==> src/rtl/wb_fetch.sv <==
// -----------------------------------------------------------------------------
// wb_fetch -- Wishbone (classic pipelined) instruction prefetcher
//
// Issues sequential read requests on a read-only Wishbone master port and
// queues the returned words, tagged with their fetch address, in a small FIFO.
// A credit check bounds requests in flight so the FIFO can never overflow.
// A redirect pulse flushes the FIFO and restarts fetching at a new address.
// Acks for requests issued before the redirect are dropped.
//
// Ports
//   clk, rst        clock, synchronous active-high reset
//   wb_cyc/wb_stb   bus cycle / request strobe
//   wb_we           always 0
//   wb_adr          word address of the current request
//   wb_dat_i        read data, qualified by wb_ack
//   wb_ack          one ack per accepted request, in order
//   wb_stall        slave not accepting a request this cycle
//   en              fetch enable (gates new requests only)
//   redirect        one-cycle pulse: flush and refetch from redirect_addr
//   redirect_addr   new fetch address
//   q_valid/q_data  FIFO head valid / data
//   q_addr          fetch address of the head word
//   q_ready         consumer pops the head when q_valid & q_ready
// -----------------------------------------------------------------------------
module wb_fetch #(
    parameter int            AW         = 16,
    parameter int            DEPTH      = 4,
    parameter logic [AW-1:0] RESET_ADDR = '0
) (
    input  logic          clk,
    input  logic          rst,
    output logic          wb_cyc,
    output logic          wb_stb,
    output logic          wb_we,
    output logic [AW-1:0] wb_adr,
    input  logic [15:0]   wb_dat_i,
    input  logic          wb_ack,
    input  logic          wb_stall,
    input  logic          en,
    input  logic          redirect,
    input  logic [AW-1:0] redirect_addr,
    output logic          q_valid,
    output logic [15:0]   q_data,
    output logic [AW-1:0] q_addr,
    input  logic          q_ready
);

    localparam int PW = $clog2(DEPTH);
    localparam int CW = $clog2(DEPTH + 1);
    // Outstanding also holds requests whose acks are pending discard after a
    // redirect, so it can reach 2*DEPTH; size it for that.
    localparam int OW = $clog2(2 * DEPTH + 1);
    localparam int SW = OW + 1;

    logic [AW-1:0] r_adr;
    logic [AW-1:0] r_ack_adr;
    logic [OW-1:0] r_out;
    logic [OW-1:0] r_disc;
    logic [CW-1:0] r_count;
    logic [PW-1:0] r_wr_ptr;
    logic [PW-1:0] r_rd_ptr;
    logic [15:0]   r_dat_mem [DEPTH];
    logic [AW-1:0] r_adr_mem [DEPTH];

    logic          w_accept;
    logic          w_ack_ok;
    logic          w_ack_disc;
    logic          w_push;
    logic          w_pop;
    logic [SW-1:0] w_level;
    logic [OW-1:0] w_out_nxt;
    logic [OW-1:0] w_disc_nxt;

    // Live words = queued + in flight that will actually be pushed.
    assign w_level  = SW'(r_count) + SW'(r_out) - SW'(r_disc);
    assign wb_stb   = en & ~rst & (w_level < SW'(DEPTH));
    assign wb_cyc   = wb_stb | (r_out != '0);
    assign wb_we    = 1'b0;
    assign wb_adr   = r_adr;

    assign w_accept   = wb_stb & ~wb_stall;
    // Acks with nothing outstanding (e.g. leftovers after reset) are ignored.
    assign w_ack_ok   = wb_ack & (r_out != '0);
    assign w_ack_disc = w_ack_ok & (r_disc != '0);
    // An ack in a redirect cycle belongs to a pre-redirect request: drop it.
    assign w_push     = w_ack_ok & ~w_ack_disc & ~redirect;
    assign w_pop      = q_valid & q_ready & ~redirect;

    assign w_out_nxt  = r_out + OW'(w_accept) - OW'(w_ack_ok);
    assign w_disc_nxt = redirect ? w_out_nxt : (r_disc - OW'(w_ack_disc));

    always_ff @(posedge clk) begin
        if (rst) begin
            r_adr     <= RESET_ADDR;
            r_ack_adr <= RESET_ADDR;
            r_out     <= '0;
            r_disc    <= '0;
        end else begin
            r_out  <= w_out_nxt;
            r_disc <= w_disc_nxt;
            if (redirect) begin
                r_adr     <= redirect_addr;
                r_ack_adr <= redirect_addr;
            end else begin
                if (w_accept) begin
                    r_adr <= r_adr + AW'(1);
                end
                // Live acks return in issue order with consecutive addresses,
                // so a single running address tags each pushed word.
                if (w_push) begin
                    r_ack_adr <= r_ack_adr + AW'(1);
                end
            end
        end
    end

    always_ff @(posedge clk) begin
        if (rst || redirect) begin
            r_count  <= '0;
            r_wr_ptr <= '0;
            r_rd_ptr <= '0;
        end else begin
            if (w_push) begin
                r_wr_ptr <= r_wr_ptr + PW'(1);
            end
            if (w_pop) begin
                r_rd_ptr <= r_rd_ptr + PW'(1);
            end
            r_count <= r_count + CW'(w_push) - CW'(w_pop);
        end
    end

    always_ff @(posedge clk) begin
        if (w_push) begin
            r_dat_mem[r_wr_ptr] <= wb_dat_i;
            r_adr_mem[r_wr_ptr] <= r_ack_adr;
        end
    end

    // Head fields read as zero when empty so stale entries never show.
    assign q_valid = (r_count != '0);
    assign q_data  = q_valid ? r_dat_mem[r_rd_ptr] : '0;
    assign q_addr  = q_valid ? r_adr_mem[r_rd_ptr] : '0;

endmodule

==> config.mk <==
export PLATFORM = ihp-sg13g2
export DESIGN_NAME = wb_fetch
export DESIGN_NICKNAME = d
export VERILOG_FILES = /design/src/rtl/wb_fetch.sv
export SDC_FILE = /design/constraint.sdc
export NUM_CORES = 1
export LEC_CHECK = 0
export BUFFER_PORTS_ARGS = -buffer_cell sg13g2_buf_4
export CAP_MARGIN = 0
export CORE_MARGIN = 20
export CORE_UTILIZATION = 45
export CTS_CLUSTER_SIZE = 7
export DETAILED_ROUTE_END_ITERATION = 8
export GPL_ROUTABILITY_DRIVEN = 0
export PLACE_DENSITY = 0.72
export SYNTH_ARGS = -nofsm -noshare
export SYNTH_HDL_FRONTEND = slang
export SYNTH_SLANG_ARGS = --single-unit
export TNS_END_PERCENT = 50
==> constraint.sdc <==
create_clock -name clk -period 5.1 [get_ports clk]
set_input_delay 0.255 -clock clk [delete_from_list [all_inputs] [get_ports clk]]
set_output_delay 0.255 -clock clk [all_outputs]
set_load 0.05 [all_outputs]
### After elaboration in Yosys (flattened, before gate mapping)

Memory sizes are Yosys's and may differ from the RTL's. A register that Yosys moved wholly into a read port is not among the register bits.
Index checks and enable logic that the tools add are counted.
Widths: inputs -> output; s select.

| cells by class | value |
|---|---|
| add/sub/neg operators | 11 |
| $lt $le $gt $ge | 1 |
| muxes and demuxes | 13 |
| bitwise logic cells | 14 |
| reductions and logical operators | 6 |

Operator list:

| cell | count |
|---|---|
| $mux 16 | 6 |
| $add 16x1->16 const B | 2 |
| $and 1x1->1 | 9 |
| $mux 2 | 4 |
| $reduce_bool 4->1 | 2 |
| $sub 4x1->4 | 2 |
| $add 3x4->5 | 1 |
| $lt 5x3->1 const B | 1 |
| $sub 5x4->5 | 1 |
| $add 2x1->2 const B | 2 |
| $add 4x1->4 | 1 |
| $mux 4 | 1 |
| $not 1->1 | 4 |
| $reduce_bool 2->1 | 2 |
| $add 3x1->3 | 1 |
| $reduce_bool 3->1 | 1 |
| $sub 3x1->3 | 1 |
| $mux 1 | 2 |
| $logic_or 1x1->1 | 1 |
| $or 1x1->1 | 1 |

| word-level totals | value |
|---|---|
| flip-flop bits (word level) | 47 |
| RAM bits | 128 |
| input port bits | 39 |
| logic and storage cells | 54 |
| memories kept | 2 |

Memories:

| name | depth | width | read ports | clocked after memory_dff | wr ports | line | RTL |
|---|---|---|---|---|---|---|---|
| r_adr_mem | 4 | 16 | 1 | 1 | 1 | 63 | `logic [AW-1:0] r_adr_mem [DEPTH];` |
| r_dat_mem | 4 | 16 | 1 | 1 | 1 | 62 | `logic [15:0] r_dat_mem [DEPTH];` |

### Logic depth before layout (Yosys ltp)

Gate-level depths: netlist of the first run.

| logic depth | value |
|---|---|
| word-level depth | 8 |
| gate-level depth with buffers | 12 |
| depth with buffers taken out | 9 |

### Worst setup path before layout of the first run

Ideal clock, no wire load.

| timing path | value |
|---|---|
| path kind | register to output |
| start | register r_out[0] |
| end | output wb_cyc |
| data arrival time | 1,471 ps |
| setup slack | 3,374 ps |
| stages on the path, launching flop included | 11 |
| path through | dfrbpq_1 buf_16 nand2b_2 a21oi_1 or4_2 nor2_1 mux2_2 nand4_1 buf_4 buf_8 nand2_1 |

| on the way | value |
|---|---|
| longest elaborated chain between the ends | 5 |
| elaborated cells on any way between the ends | 6 |

Ends and longest elaborated chain:

| item | line | RTL |
|---|---|---|
| from (decl) | 57 | `logic [OW-1:0] r_out;` |
| from (signal assigned) | 99 | `r_out <= w_out_nxt;` |
| $add 3x4->5 | 75 | `assign w_level = SW'(r_count) + SW'(r_out) - SW'(r_disc);` |
| $sub 5x4->5 | 75 |  |
| $lt 5x3->1 | 76 | `assign wb_stb = en & ~rst & (w_level < SW'(DEPTH));` |
| $and 1x1->1 | 76 |  |
| $or 1x1->1 (*) | 77 | `assign wb_cyc = wb_stb \| (r_out != '0);` |
| to (decl) | 32 | `output logic wb_cyc,` |

Every way passes the cells marked *; elsewhere a longest branch is shown, timed or not.

### Worst setup path in the final report of the first run

| timing path | value |
|---|---|
| start | register r_out[2] |
| end | output wb_stb |

| on the way | value |
|---|---|
| longest elaborated chain between the ends | 4 |

Ends and longest elaborated chain:

| item | line | RTL |
|---|---|---|
| $add 3x4->5 | 75 |  |
| $sub 5x4->5 | 75 |  |
| $lt 5x3->1 | 76 |  |
| $and 1x1->1 | 76 |  |
| to (decl) | 33 | `output logic wb_stb,` |

No other way between the ends.

==> reports/qor.yml, run 1 <==
yosysWarnings: 1
internal_power_w: 0.00345
cp-end-kind: "output pin"
switching_share: 0.201
cp-start-kind: "flop"
portBuffers: 89
crit_buf_inv: 4
cts.path.max_buffers: 3
final_cell_mix: "177 x dfrbpq_1, 177 x tiehi, 132 x mux2_1"
maxCapViolations: 0
wl_per_cell_um: 25.6
final_area_um2: 20300
critical_path_class: "reg -> out"
power_switching_w: 0.000869
post-cts-setup-buffers: 0
rsz0062_at_grt: "no"
p_leak_nw: 1130
cts_tree: "built"
drc: 0
timing.rr.start: "r_out[2]"
hold_viol: 0
wl_metal3_mm: 12.7
grt_pass1_vias: 6480
start_util: 0.457
final_cells: 1056
fin_crit_sh: 0.539
synth_cell_types: 42
grt_overflow: 0
synth_ff_type: "dfrbpq_1"
reg2reg_slack_ps: 2560
required_ps: 4850
dpl_cell_area_um2: 18700
n_antenna_cell: 0
postRouteAntennaNets: 0
combinationalPowerShare: 0.168
grt_max_degree: 17
synth_seq_area_share: 0.524
worstReg2RegEnd: "wb_adr[11]"
ctsHoldBuffers: 0
io_pins: 91
syn_avg_cell_area_um2: 22.1
cts_max_level: 5
clock_skew_ps: 17.5
wl_metal2_mm: 14.1
die_area_um2: 53700
cp.arrival_ps: 2500
fin_crit_ps: 2750
min_path_type: "in -> reg"
cp_top_family: "simple AND/OR/NAND/NOR gates"
row_count: 50
die_h_um: 232
drv_fanout: 1
cts_inserted_buffers: 49
setup_viol: 0
reg2reg_depth: 11
synth_cells: 748
clk_pin_slew_worst_paths_ps: 30
via_per_inst: 5.60
power.share.clock: 0.321
grt_pass1_wl_mm: 42.3
insertion_delay_ps: 380
drt_iter0_drc: 193
track_usage: 0.0665
startpoint: "r_out[2]"
fillers: 1885
drive_gt1_frac: 0.158
cp_slowest_cell: "nand4_1"
slew_violations: 0
dieWidth_um: 232
metal4_length_um: 261
max_slew_margin: 0.731
firstDrtPassIters: 4
cts-root-buf: "buf_8"
violations: "fanout limit"
tap_cells: 0
power.density_nw_per_um2: 213
cp_slowest_stage_delay_ps: 550
finalNetCount: 1082
status: "complete, but fails checks"
placed_cells: 992
cts.sinks: 177
drt_wl_total_mm: 27.1
max_clock_freq_ghz: 0.363
cts_resized: 0
coreArea_um2: 36200
antenna_found_initial: 0
syn-cell-area_um2: 16500
irDropWorstVdd_uv: 2000
area_growth_pct: 22.5
cp_cell_sequence: "buf_1 > nor2b_1 > a21oi_1 > nand2b_1 > nand4_1 > nor4_2 > nand4_1 > buf_1 > inv_1 > buf_4"
cp-endpoint: "wb_stb"
path_depth: 10
p_seq_frac: 0.511
ys_ff_latch: 177
place_ws_ps: 2610
timing.setup.tns_ps: 0
timing.final.ws_setup_ps: 2350
worst_pin_slew_ps: 674
hpwlAfterDp_mm: 20.4
vias: 5914
cp_max_fo: 8
[area by class of cell]
| class | instances | area [um^2] | share of cell area |
|---|---|---|---|
| multi-input cells | 478 | 6950 | 0.343 |
| tie cells | 178 | 1290 | 0.0637 |
| flip-flops and latches | 177 | 8670 | 0.428 |
| inverters | 16 | 90.7 | 0.00447 |
| clock inverters | 15 | 81.6 | 0.00403 |
| clock buffers | 49 | 1500 | 0.0742 |
| repair buffers | 143 | 1680 | 0.0830 |
[metal layers]
layer | global-route usage | part of all wire | vias to the layer above
Metal1 | - | - | 3237
Metal3 | 0.114 | 0.47 | 38
Metal4 | 0 | 0.0096 | 0
Metal5 | 0 | 0 | -
Metal2 | 0.156 | 0.52 | 2639
[power by group through the flow]
stage / Clock (W) / Combinational (W) / Sequential, W
6_report: 0.00139 / 0.000725 / 0.00221
5_1_grt: 0.00146 / 0.000783 / 0.00223
4_1_cts: 0.00140 / 0.000729 / 0.00221
3_5_place_dp: 0 / 0.000723 / 0.00223
3_3_place_gp: 0 / 0.000715 / 0.00222
2_1_floorplan: 0 / 0.000640 / 0.00220
[worst min path at each step]
stage,startpoint,to,slack (ps),cells past startpoint
global placement,r_adr_mem[3][3],r_adr_mem[3][3],280,2
floorplan,r_adr_mem[3][3],r_adr_mem[3][3],260,2
detailed placement,r_adr_mem[3][3],r_adr_mem[3][3],290,2
CTS,rst,r_out[0],30,2
global route,wb_dat_i[14],r_dat_mem[0][14],20,2
finish,rst,r_out[0],50,2
[registers in the layout, summed over array words and instances, names as in the netlist, named ones only]
| signal | count |
|---|---|
| r_dat_mem | 64 |
| r_rd_ptr | 2 |
| r_count | 3 |
| wb_adr | 16 |
| r_ack_adr | 16 |
| r_wr_ptr | 2 |
| r_out | 4 |
| r_disc | 4 |
| r_adr_mem | 64 |
[cells by family after synthesis]
| kind of cell | Yosys count | synth area share |
|---|---|---|
| flops | 177 | 0.524 |
| mux | 167 | 0.222 |
| simple gates | 193 | 0.119 |
| other cells | 2 | 0.000877 |
| xor+xnor | 38 | 0.0333 |
| compound gates | 80 | 0.0453 |
| buf+inv | 91 | 0.0549 |
[metrics by stage]
step                      hold WS [ps]  power (W)   util
final                             51.9    0.00432  0.560
after global routing              18.6    0.00447  0.560
after CTS                         32.1    0.00434  0.560
after detailed placement           289    0.00295  0.516
after global placement             283    0.00294  0.516
after floorplan                    262    0.00284      -
[cells in the mapped netlist, types with 2 or more instances]
library cell | instances | area [um^2]
nand2b_2 | 3 | 43.5
or3_1 | 5 | 63.5
a22oi_1 | 2 | 21.7
nor4_1 | 5 | 54.4
o21ai_1 | 30 | 272
nand2b_1 | 13 | 118
buf_4 | 4 | 58.1
nor2_1 | 22 | 160
inv_1 | 14 | 76.2
nand3_1 | 15 | 136
buf_8 | 7 | 165
dfrbpq_1 | 177 | 8670
a21oi_1 | 43 | 390
nor2b_1 | 11 | 99.8
nand2_1 | 26 | 189
mux4_1 | 32 | 1220
mux2_2 | 3 | 59.9
nor3_1 | 12 | 109
mux2_1 | 132 | 2400
nand4_1 | 12 | 131
buf_16 | 3 | 136
xnor2_1 | 26 | 377
nor4_2 | 13 | 283
and2_1 | 38 | 345
buf_1 | 52 | 377
nor3_2 | 2 | 32.7
a21o_1 | 4 | 50.8
and3_1 | 3 | 38.1
nor2b_2 | 2 | 25.4
inv_2 | 2 | 14.5
and4_1 | 5 | 72.6
xor2_1 | 12 | 174
buf_2 | 9 | 81.6
No activity file was read; power rests on OpenSTA's default activity.
==> run 2, diff against run 1 <==
--- a/config.mk
+++ b/config.mk
@@ -12,7 +12,7 @@
 export CTS_CLUSTER_SIZE = 7
 export DETAILED_ROUTE_END_ITERATION = 8
 export GPL_ROUTABILITY_DRIVEN = 0
-export PLACE_DENSITY = 0.72
+export PLACE_DENSITY = 0.74
 export SYNTH_ARGS = -nofsm -noshare
 export SYNTH_HDL_FRONTEND = slang
 export SYNTH_SLANG_ARGS = --single-unit
==> constraint.sdc (replaced) <==
create_clock -name clk -period 2.3 [get_ports clk]
set_input_delay 0.115 -clock clk [delete_from_list [all_inputs] [get_ports clk]]
set_output_delay 0.115 -clock clk [all_outputs]
set_load 0.05 [all_outputs]
==> run 2 against run 1 <==
Sequential cell count unchanged; the flow still finishes with violations (fanout limit); die area unchanged; sequential share of layout area decreased by 1.1 points; global-route usage increased by 0.33 points; non-clock buffer count increased by 41; register-to-register slack got worse by 2300 ps; largest power group unchanged; critical path type unchanged; clock skew decreased by 13 ps; sequential power increased by 120%; critical path depth decreased by 1; combinational power increased by 130%; count of clock-buffer cells in the layout unchanged.
==> reports/qor.yml, run 2 (same netlist as run 1, synthesis figures left out) <==
fin_crit_ps: 2060
maxCapViolations: 0
die_area_um2: 53700
cp-end-kind: "output pin"
clock_skew_ps: 4.15
antenna_found_initial: 0
violations: "fanout limit"
via_per_inst: 5.51
finalNetCount: 1123
hold_viol: 0
crit_buf_inv: 4
firstDrtPassIters: 4
grt_overflow: 0
cp_slowest_cell: "dfrbpq_1"
reg_top3: "r_adr_mem (64), r_dat_mem (64)"
drt_iter0_drc: 218
cp.arrival_ps: 1940
max_slew_margin: 0.847
drv_fanout: 1
irDropWorstVdd_uv: 7090
cts_inserted_buffers: 49
fin_crit_sh: 0.894
min_path_type: "in -> reg"
critical_path_class: "reg -> out"
cts-root-buf: "buf_8"
cts.sinks: 177
cp_slowest_stage_delay_ps: 260
vias: 6041
max_clock_freq_ghz: 0.486
cp_top_family: "buffers and inverters"
portBuffers: 89
row_count: 50
setup_viol: 0
power.density_nw_per_um2: 464
clk_pin_slew_worst_paths_ps: 30
drc: 0
status: "complete, but fails checks"
cp_max_fo: 7
rsz0062_at_grt: "no"
worst_pin_slew_ps: 384
final_cell_mix: "177 x dfrbpq_1, 177 x tiehi, 132 x mux2_1"
dieWidth_um: 232
cts_tree: "built"
coreArea_um2: 36200
grt_pass1_vias: 6673
timing.setup.tns_ps: 0
required_ps: 2180
wl_per_cell_um: 25.6
start_util: 0.457
p_leak_nw: 1110
grt_pass1_wl_mm: 44.6
cts_max_level: 5
insertion_delay_ps: 370
tap_cells: 0
cp-start-kind: "flop"
track_usage: 0.0697
grt_max_degree: 17
n_antenna_cell: 0
hold_slack_ps: 11.3
cts.path.max_buffers: 3
postRouteAntennaNets: 0
crit_top_cell: "nand4_1"
area_growth_pct: 25.8
cp_cell_sequence: "inv_2 > o21ai_1 > nand4_1 > a21o_1 > mux2_2 > nand4_1 > buf_1 > inv_1 > buf_4"
reg2reg_slack_ps: 260
die_h_um: 232
drt_wl_total_mm: 28.1
hpwlAfterDp_mm: 21.1
slew_violations: 0
drive_gt1_frac: 0.161
io_pins: 91
[run 2: cell types whose count changed in the layout (fill, tap and decap cells not counted)]
| cell | change |
|---|---|
| buf_1 | +7 |
| buf_2 | +9 |
| buf_4 | +1 |
| dlygate4sd3_1 | +24 |
[run 2: worst register-to-register path, stage by stage (launching register included)]
cell	delay (ps)
dfrbpq_1	230
buf_1	180
nor4_1	130
nor4_2	190
and4_1	250
and3_2	180
and2_1	130
and4_1	230
nand4_1	170
xor2_1	140
a21oi_1	80
[run 2: layer usage]
| layer | vias to the layer above | wire length [um] | GRT usage | part of all wire |
|---|---|---|---|---|
| Metal2 | 2664 | 14900 | 0.165 | 0.53 |
| Metal5 | - | 35 | 0 | 0.0012 |
| Metal1 | 3327 | - | - | - |
| Metal3 | 48 | 13000 | 0.118 | 0.46 |
| Metal4 | 2 | 156 | 0 | 0.0056 |
[run 2: final cells by class]
| type | instances | area, um^2 |
|---|---|---|
| clock buffers | 49 | 1500 |
| clock inverters | 15 | 81.6 |
| fillers | 1833 | 15400 |
| inverters | 16 | 90.7 |
| multi-input cells | 478 | 6950 |
| flip-flops and latches | 177 | 8670 |
| tie cells | 178 | 1290 |
| repair buffers | 184 | 2220 |
[run 2: what timing repair did]
action,in CTS,in global routing
hold endpoints to repair,79,0
setup endpoints to repair,0,2
setup buffers,0,5
hold buffers,24,0
resized for setup,0,0
[run 2: power by group]
part	internal (W)	switching [W]	total (W)
combinational	0.000900	0.000768	0.00167
sequential	0.00472	0.000182	0.00490
clock	0.00208	0.000998	0.00308
[run 2: per-stage QoR]
step	utilization	instance area, um^2	worst slack, ps	cells	total power (W)
4_1_cts	0.574	20800	33.9	1092	0.00968
3_5_place_dp	0.519	18800	237	1004	0.00657
6_report	0.575	20800	243	1097	0.00965
2_1_floorplan	-	17800	599	924	0.00630
5_1_grt	0.575	20800	66.6	1097	0.0100
3_3_place_gp	0.519	18800	335	1004	0.00654
[run 2: final timing paths]
kind	start	to	cells past startpoint
worst max-delay path	r_disc[1]	wb_stb	9
worst min-delay path	redirect_addr[6]	wb_adr[6]	3
worst max register to register	r_out[2]	r_ack_adr[15]	10
worst min register to register	r_adr_mem[3][3]	r_adr_mem[3][3]	2
==> run 3, diff against run 2 <==
--- a/config.mk
+++ b/config.mk
@@ -12,7 +12,7 @@
 export CTS_CLUSTER_SIZE = 7
 export DETAILED_ROUTE_END_ITERATION = 8
 export GPL_ROUTABILITY_DRIVEN = 0
-export PLACE_DENSITY = 0.74
+export PLACE_DENSITY_LB_ADDON = 0.1
 export SYNTH_ARGS = -nofsm -noshare
 export SYNTH_HDL_FRONTEND = slang
 export SYNTH_SLANG_ARGS = --single-unit
==> run 3 against run 2 <==
The flow still finishes with violations (fanout limit); hold slack lost 6.1 ps; critical endpoint is now r_ack_adr[15]; critical path type is now reg -> reg; highest routed layer is now Metal4; sequential share of layout area grew 0.084 points; first-iteration DRC count grew 53%; final cell count shrank 0.36%; clock power is essentially flat; total power grew 0.16%; largest power group unchanged; register-to-register slack lost 80 ps; sequential power is essentially flat; design area shrank 0.20%; fmax shrank 2.8%; clock skew grew 1.9 ps.
==> reports/qor.yml, run 3 (same netlist as run 1, synthesis figures left out) <==
cp-end-kind: "flop"
row_count: 50
required_ps: 2540
wl_per_cell_um: 26.0
fillers: 1867
fin_crit_sh: 0.920
via_per_inst: 5.55
cts.sinks: 177
drv_fanout: 1
drt_wl_total_mm: 28.4
reg_top3: "r_adr_mem (64), r_dat_mem (64)"
area_growth_pct: 25.5
fin_crit_ps: 2120
setup_viol: 0
min_path_type: "in -> reg"
power.share.clock: 0.319
firstDrtPassIters: 4
antenna_found_initial: 0
timing.setup.tns_ps: 0
hpwlAfterDp_mm: 21.2
track_usage: 0.0714
cts_tree: "built"
critical_path_class: "reg -> reg"
cp_max_fo: 8
die_area_um2: 53700
wl_metal3_mm: 13.6
grt_pass1_wl_mm: 45.0
final_cell_mix: "177 x dfrbpq_1, 177 x tiehi, 132 x mux2_1"
vias: 6064
cts_max_level: 5
grt_max_degree: 17
internal_power_w: 0.00770
clk_pin_slew_worst_paths_ps: 30
clock_skew_ps: 6.00
insertion_delay_ps: 370
fin_util: 0.574
p_leak_nw: 1110
rsz0062_at_grt: "no"
start_util: 0.457
violations: "fanout limit"
power.density_nw_per_um2: 465
combinationalPowerShare: 0.175
worst_pin_slew_ps: 531
slew_violations: 0
grt_pass1_vias: 6668
postRouteAntennaNets: 0
seqCellArea_um2: 8670
cts_inserted_buffers: 49
multi_input_area_um2: 6950
io_pins: 91
n_antenna_cell: 0
cts-root-buf: "buf_8"
finalNetCount: 1119
p_seq_frac: 0.506
cts.path.max_buffers: 3
status: "complete, but fails checks"
hold_viol: 0
max_clock_freq_ghz: 0.473
dieWidth_um: 232
tap_cells: 0
drc: 0
cts_resized: 0
metal4_length_um: 139
power_switching_w: 0.00197
die_h_um: 232
max_slew_margin: 0.788
coreArea_um2: 36200
switching_share: 0.204
drive_gt1_frac: 0.162
maxCapViolations: 0
grt_overflow: 0
wl_metal2_mm: 14.6
drt_iter0_drc: 334
cp.arrival_ps: 2350
irDropWorstVdd_uv: 4400
portBuffers: 89
cp-start-kind: "flop"
run 3: critical path, cell delays in order (launching register included):
cell and delay [ps]:
dfrbpq_1 260, buf_1 180, nor4_1 140, nor4_2 220, and4_1 250, and3_2 180
and2_1 150, and4_1 240, nand4_1 150, xor2_1 130, a21oi_1 80
run 3: path summary, 6_finish.rpt:
check | from | to | slack, ps | cells past startpoint
max | r_out[1] | r_ack_adr[15] | 180 | 10
min | redirect_addr[4] | wb_adr[4] | 5 | 3
max reg2reg | r_out[1] | r_ack_adr[15] | 180 | 10
min reg2reg | r_adr_mem[3][3] | r_adr_mem[3][3] | 290 | 2
run 3: what timing repair did:
item | CTS | global route
hold endpoints to repair | 75 | 0
setup buffers | 0 | 3
hold buffers | 22 | 0
endpoints found under the setup margin | 0 | 6
run 3: area by class of cell:
class | count | share of cell area
Timing Repair Buffer | 180 | 0.105
Multi-Input combinational cell | 478 | 0.335
Clock buffer | 49 | 0.0724
Clock inverter | 15 | 0.00393
Sequential cell | 177 | 0.417
Tie cell | 178 | 0.0622
Inverter | 16 | 0.00437
run 3: power by group through the flow:
stage | logic, W | registers (W) | clock network, W
after floorplan | 0.00142 | 0.00488 | 0
after global placement | 0.00165 | 0.00493 | 0
after detailed placement | 0.00165 | 0.00493 | 0
after CTS | 0.00169 | 0.00489 | 0.00313
after global routing | 0.00184 | 0.00493 | 0.00327
final | 0.00169 | 0.00489 | 0.00309
run 3: per-stage QoR:
stage | setup slack (ps) | hold slack [ps] | power, W | instances | instance area [um^2]
2_1_floorplan | 599 | 244 | 0.00630 | 924 | 17800
3_3_place_gp | 203 | 282 | 0.00657 | 1004 | 18800
3_5_place_dp | 226 | 289 | 0.00658 | 1004 | 18800
4_1_cts | 75.3 | 4.96 | 0.00972 | 1090 | 20700
5_1_grt | 22.3 | 16.7 | 0.0100 | 1093 | 20800
6_report | 185 | 5.22 | 0.00967 | 1093 | 20800
run 3: metal layers:
| layer | up-vias | part of all wire | global-route usage |
|---|---|---|---|
| Metal1 | 3320 | - | - |
| Metal4 | 0 | 0.0049 | 0 |
| Metal5 | - | 0 | 0 |
| Metal3 | 44 | 0.48 | 0.124 |
| Metal2 | 2700 | 0.52 | 0.166 |
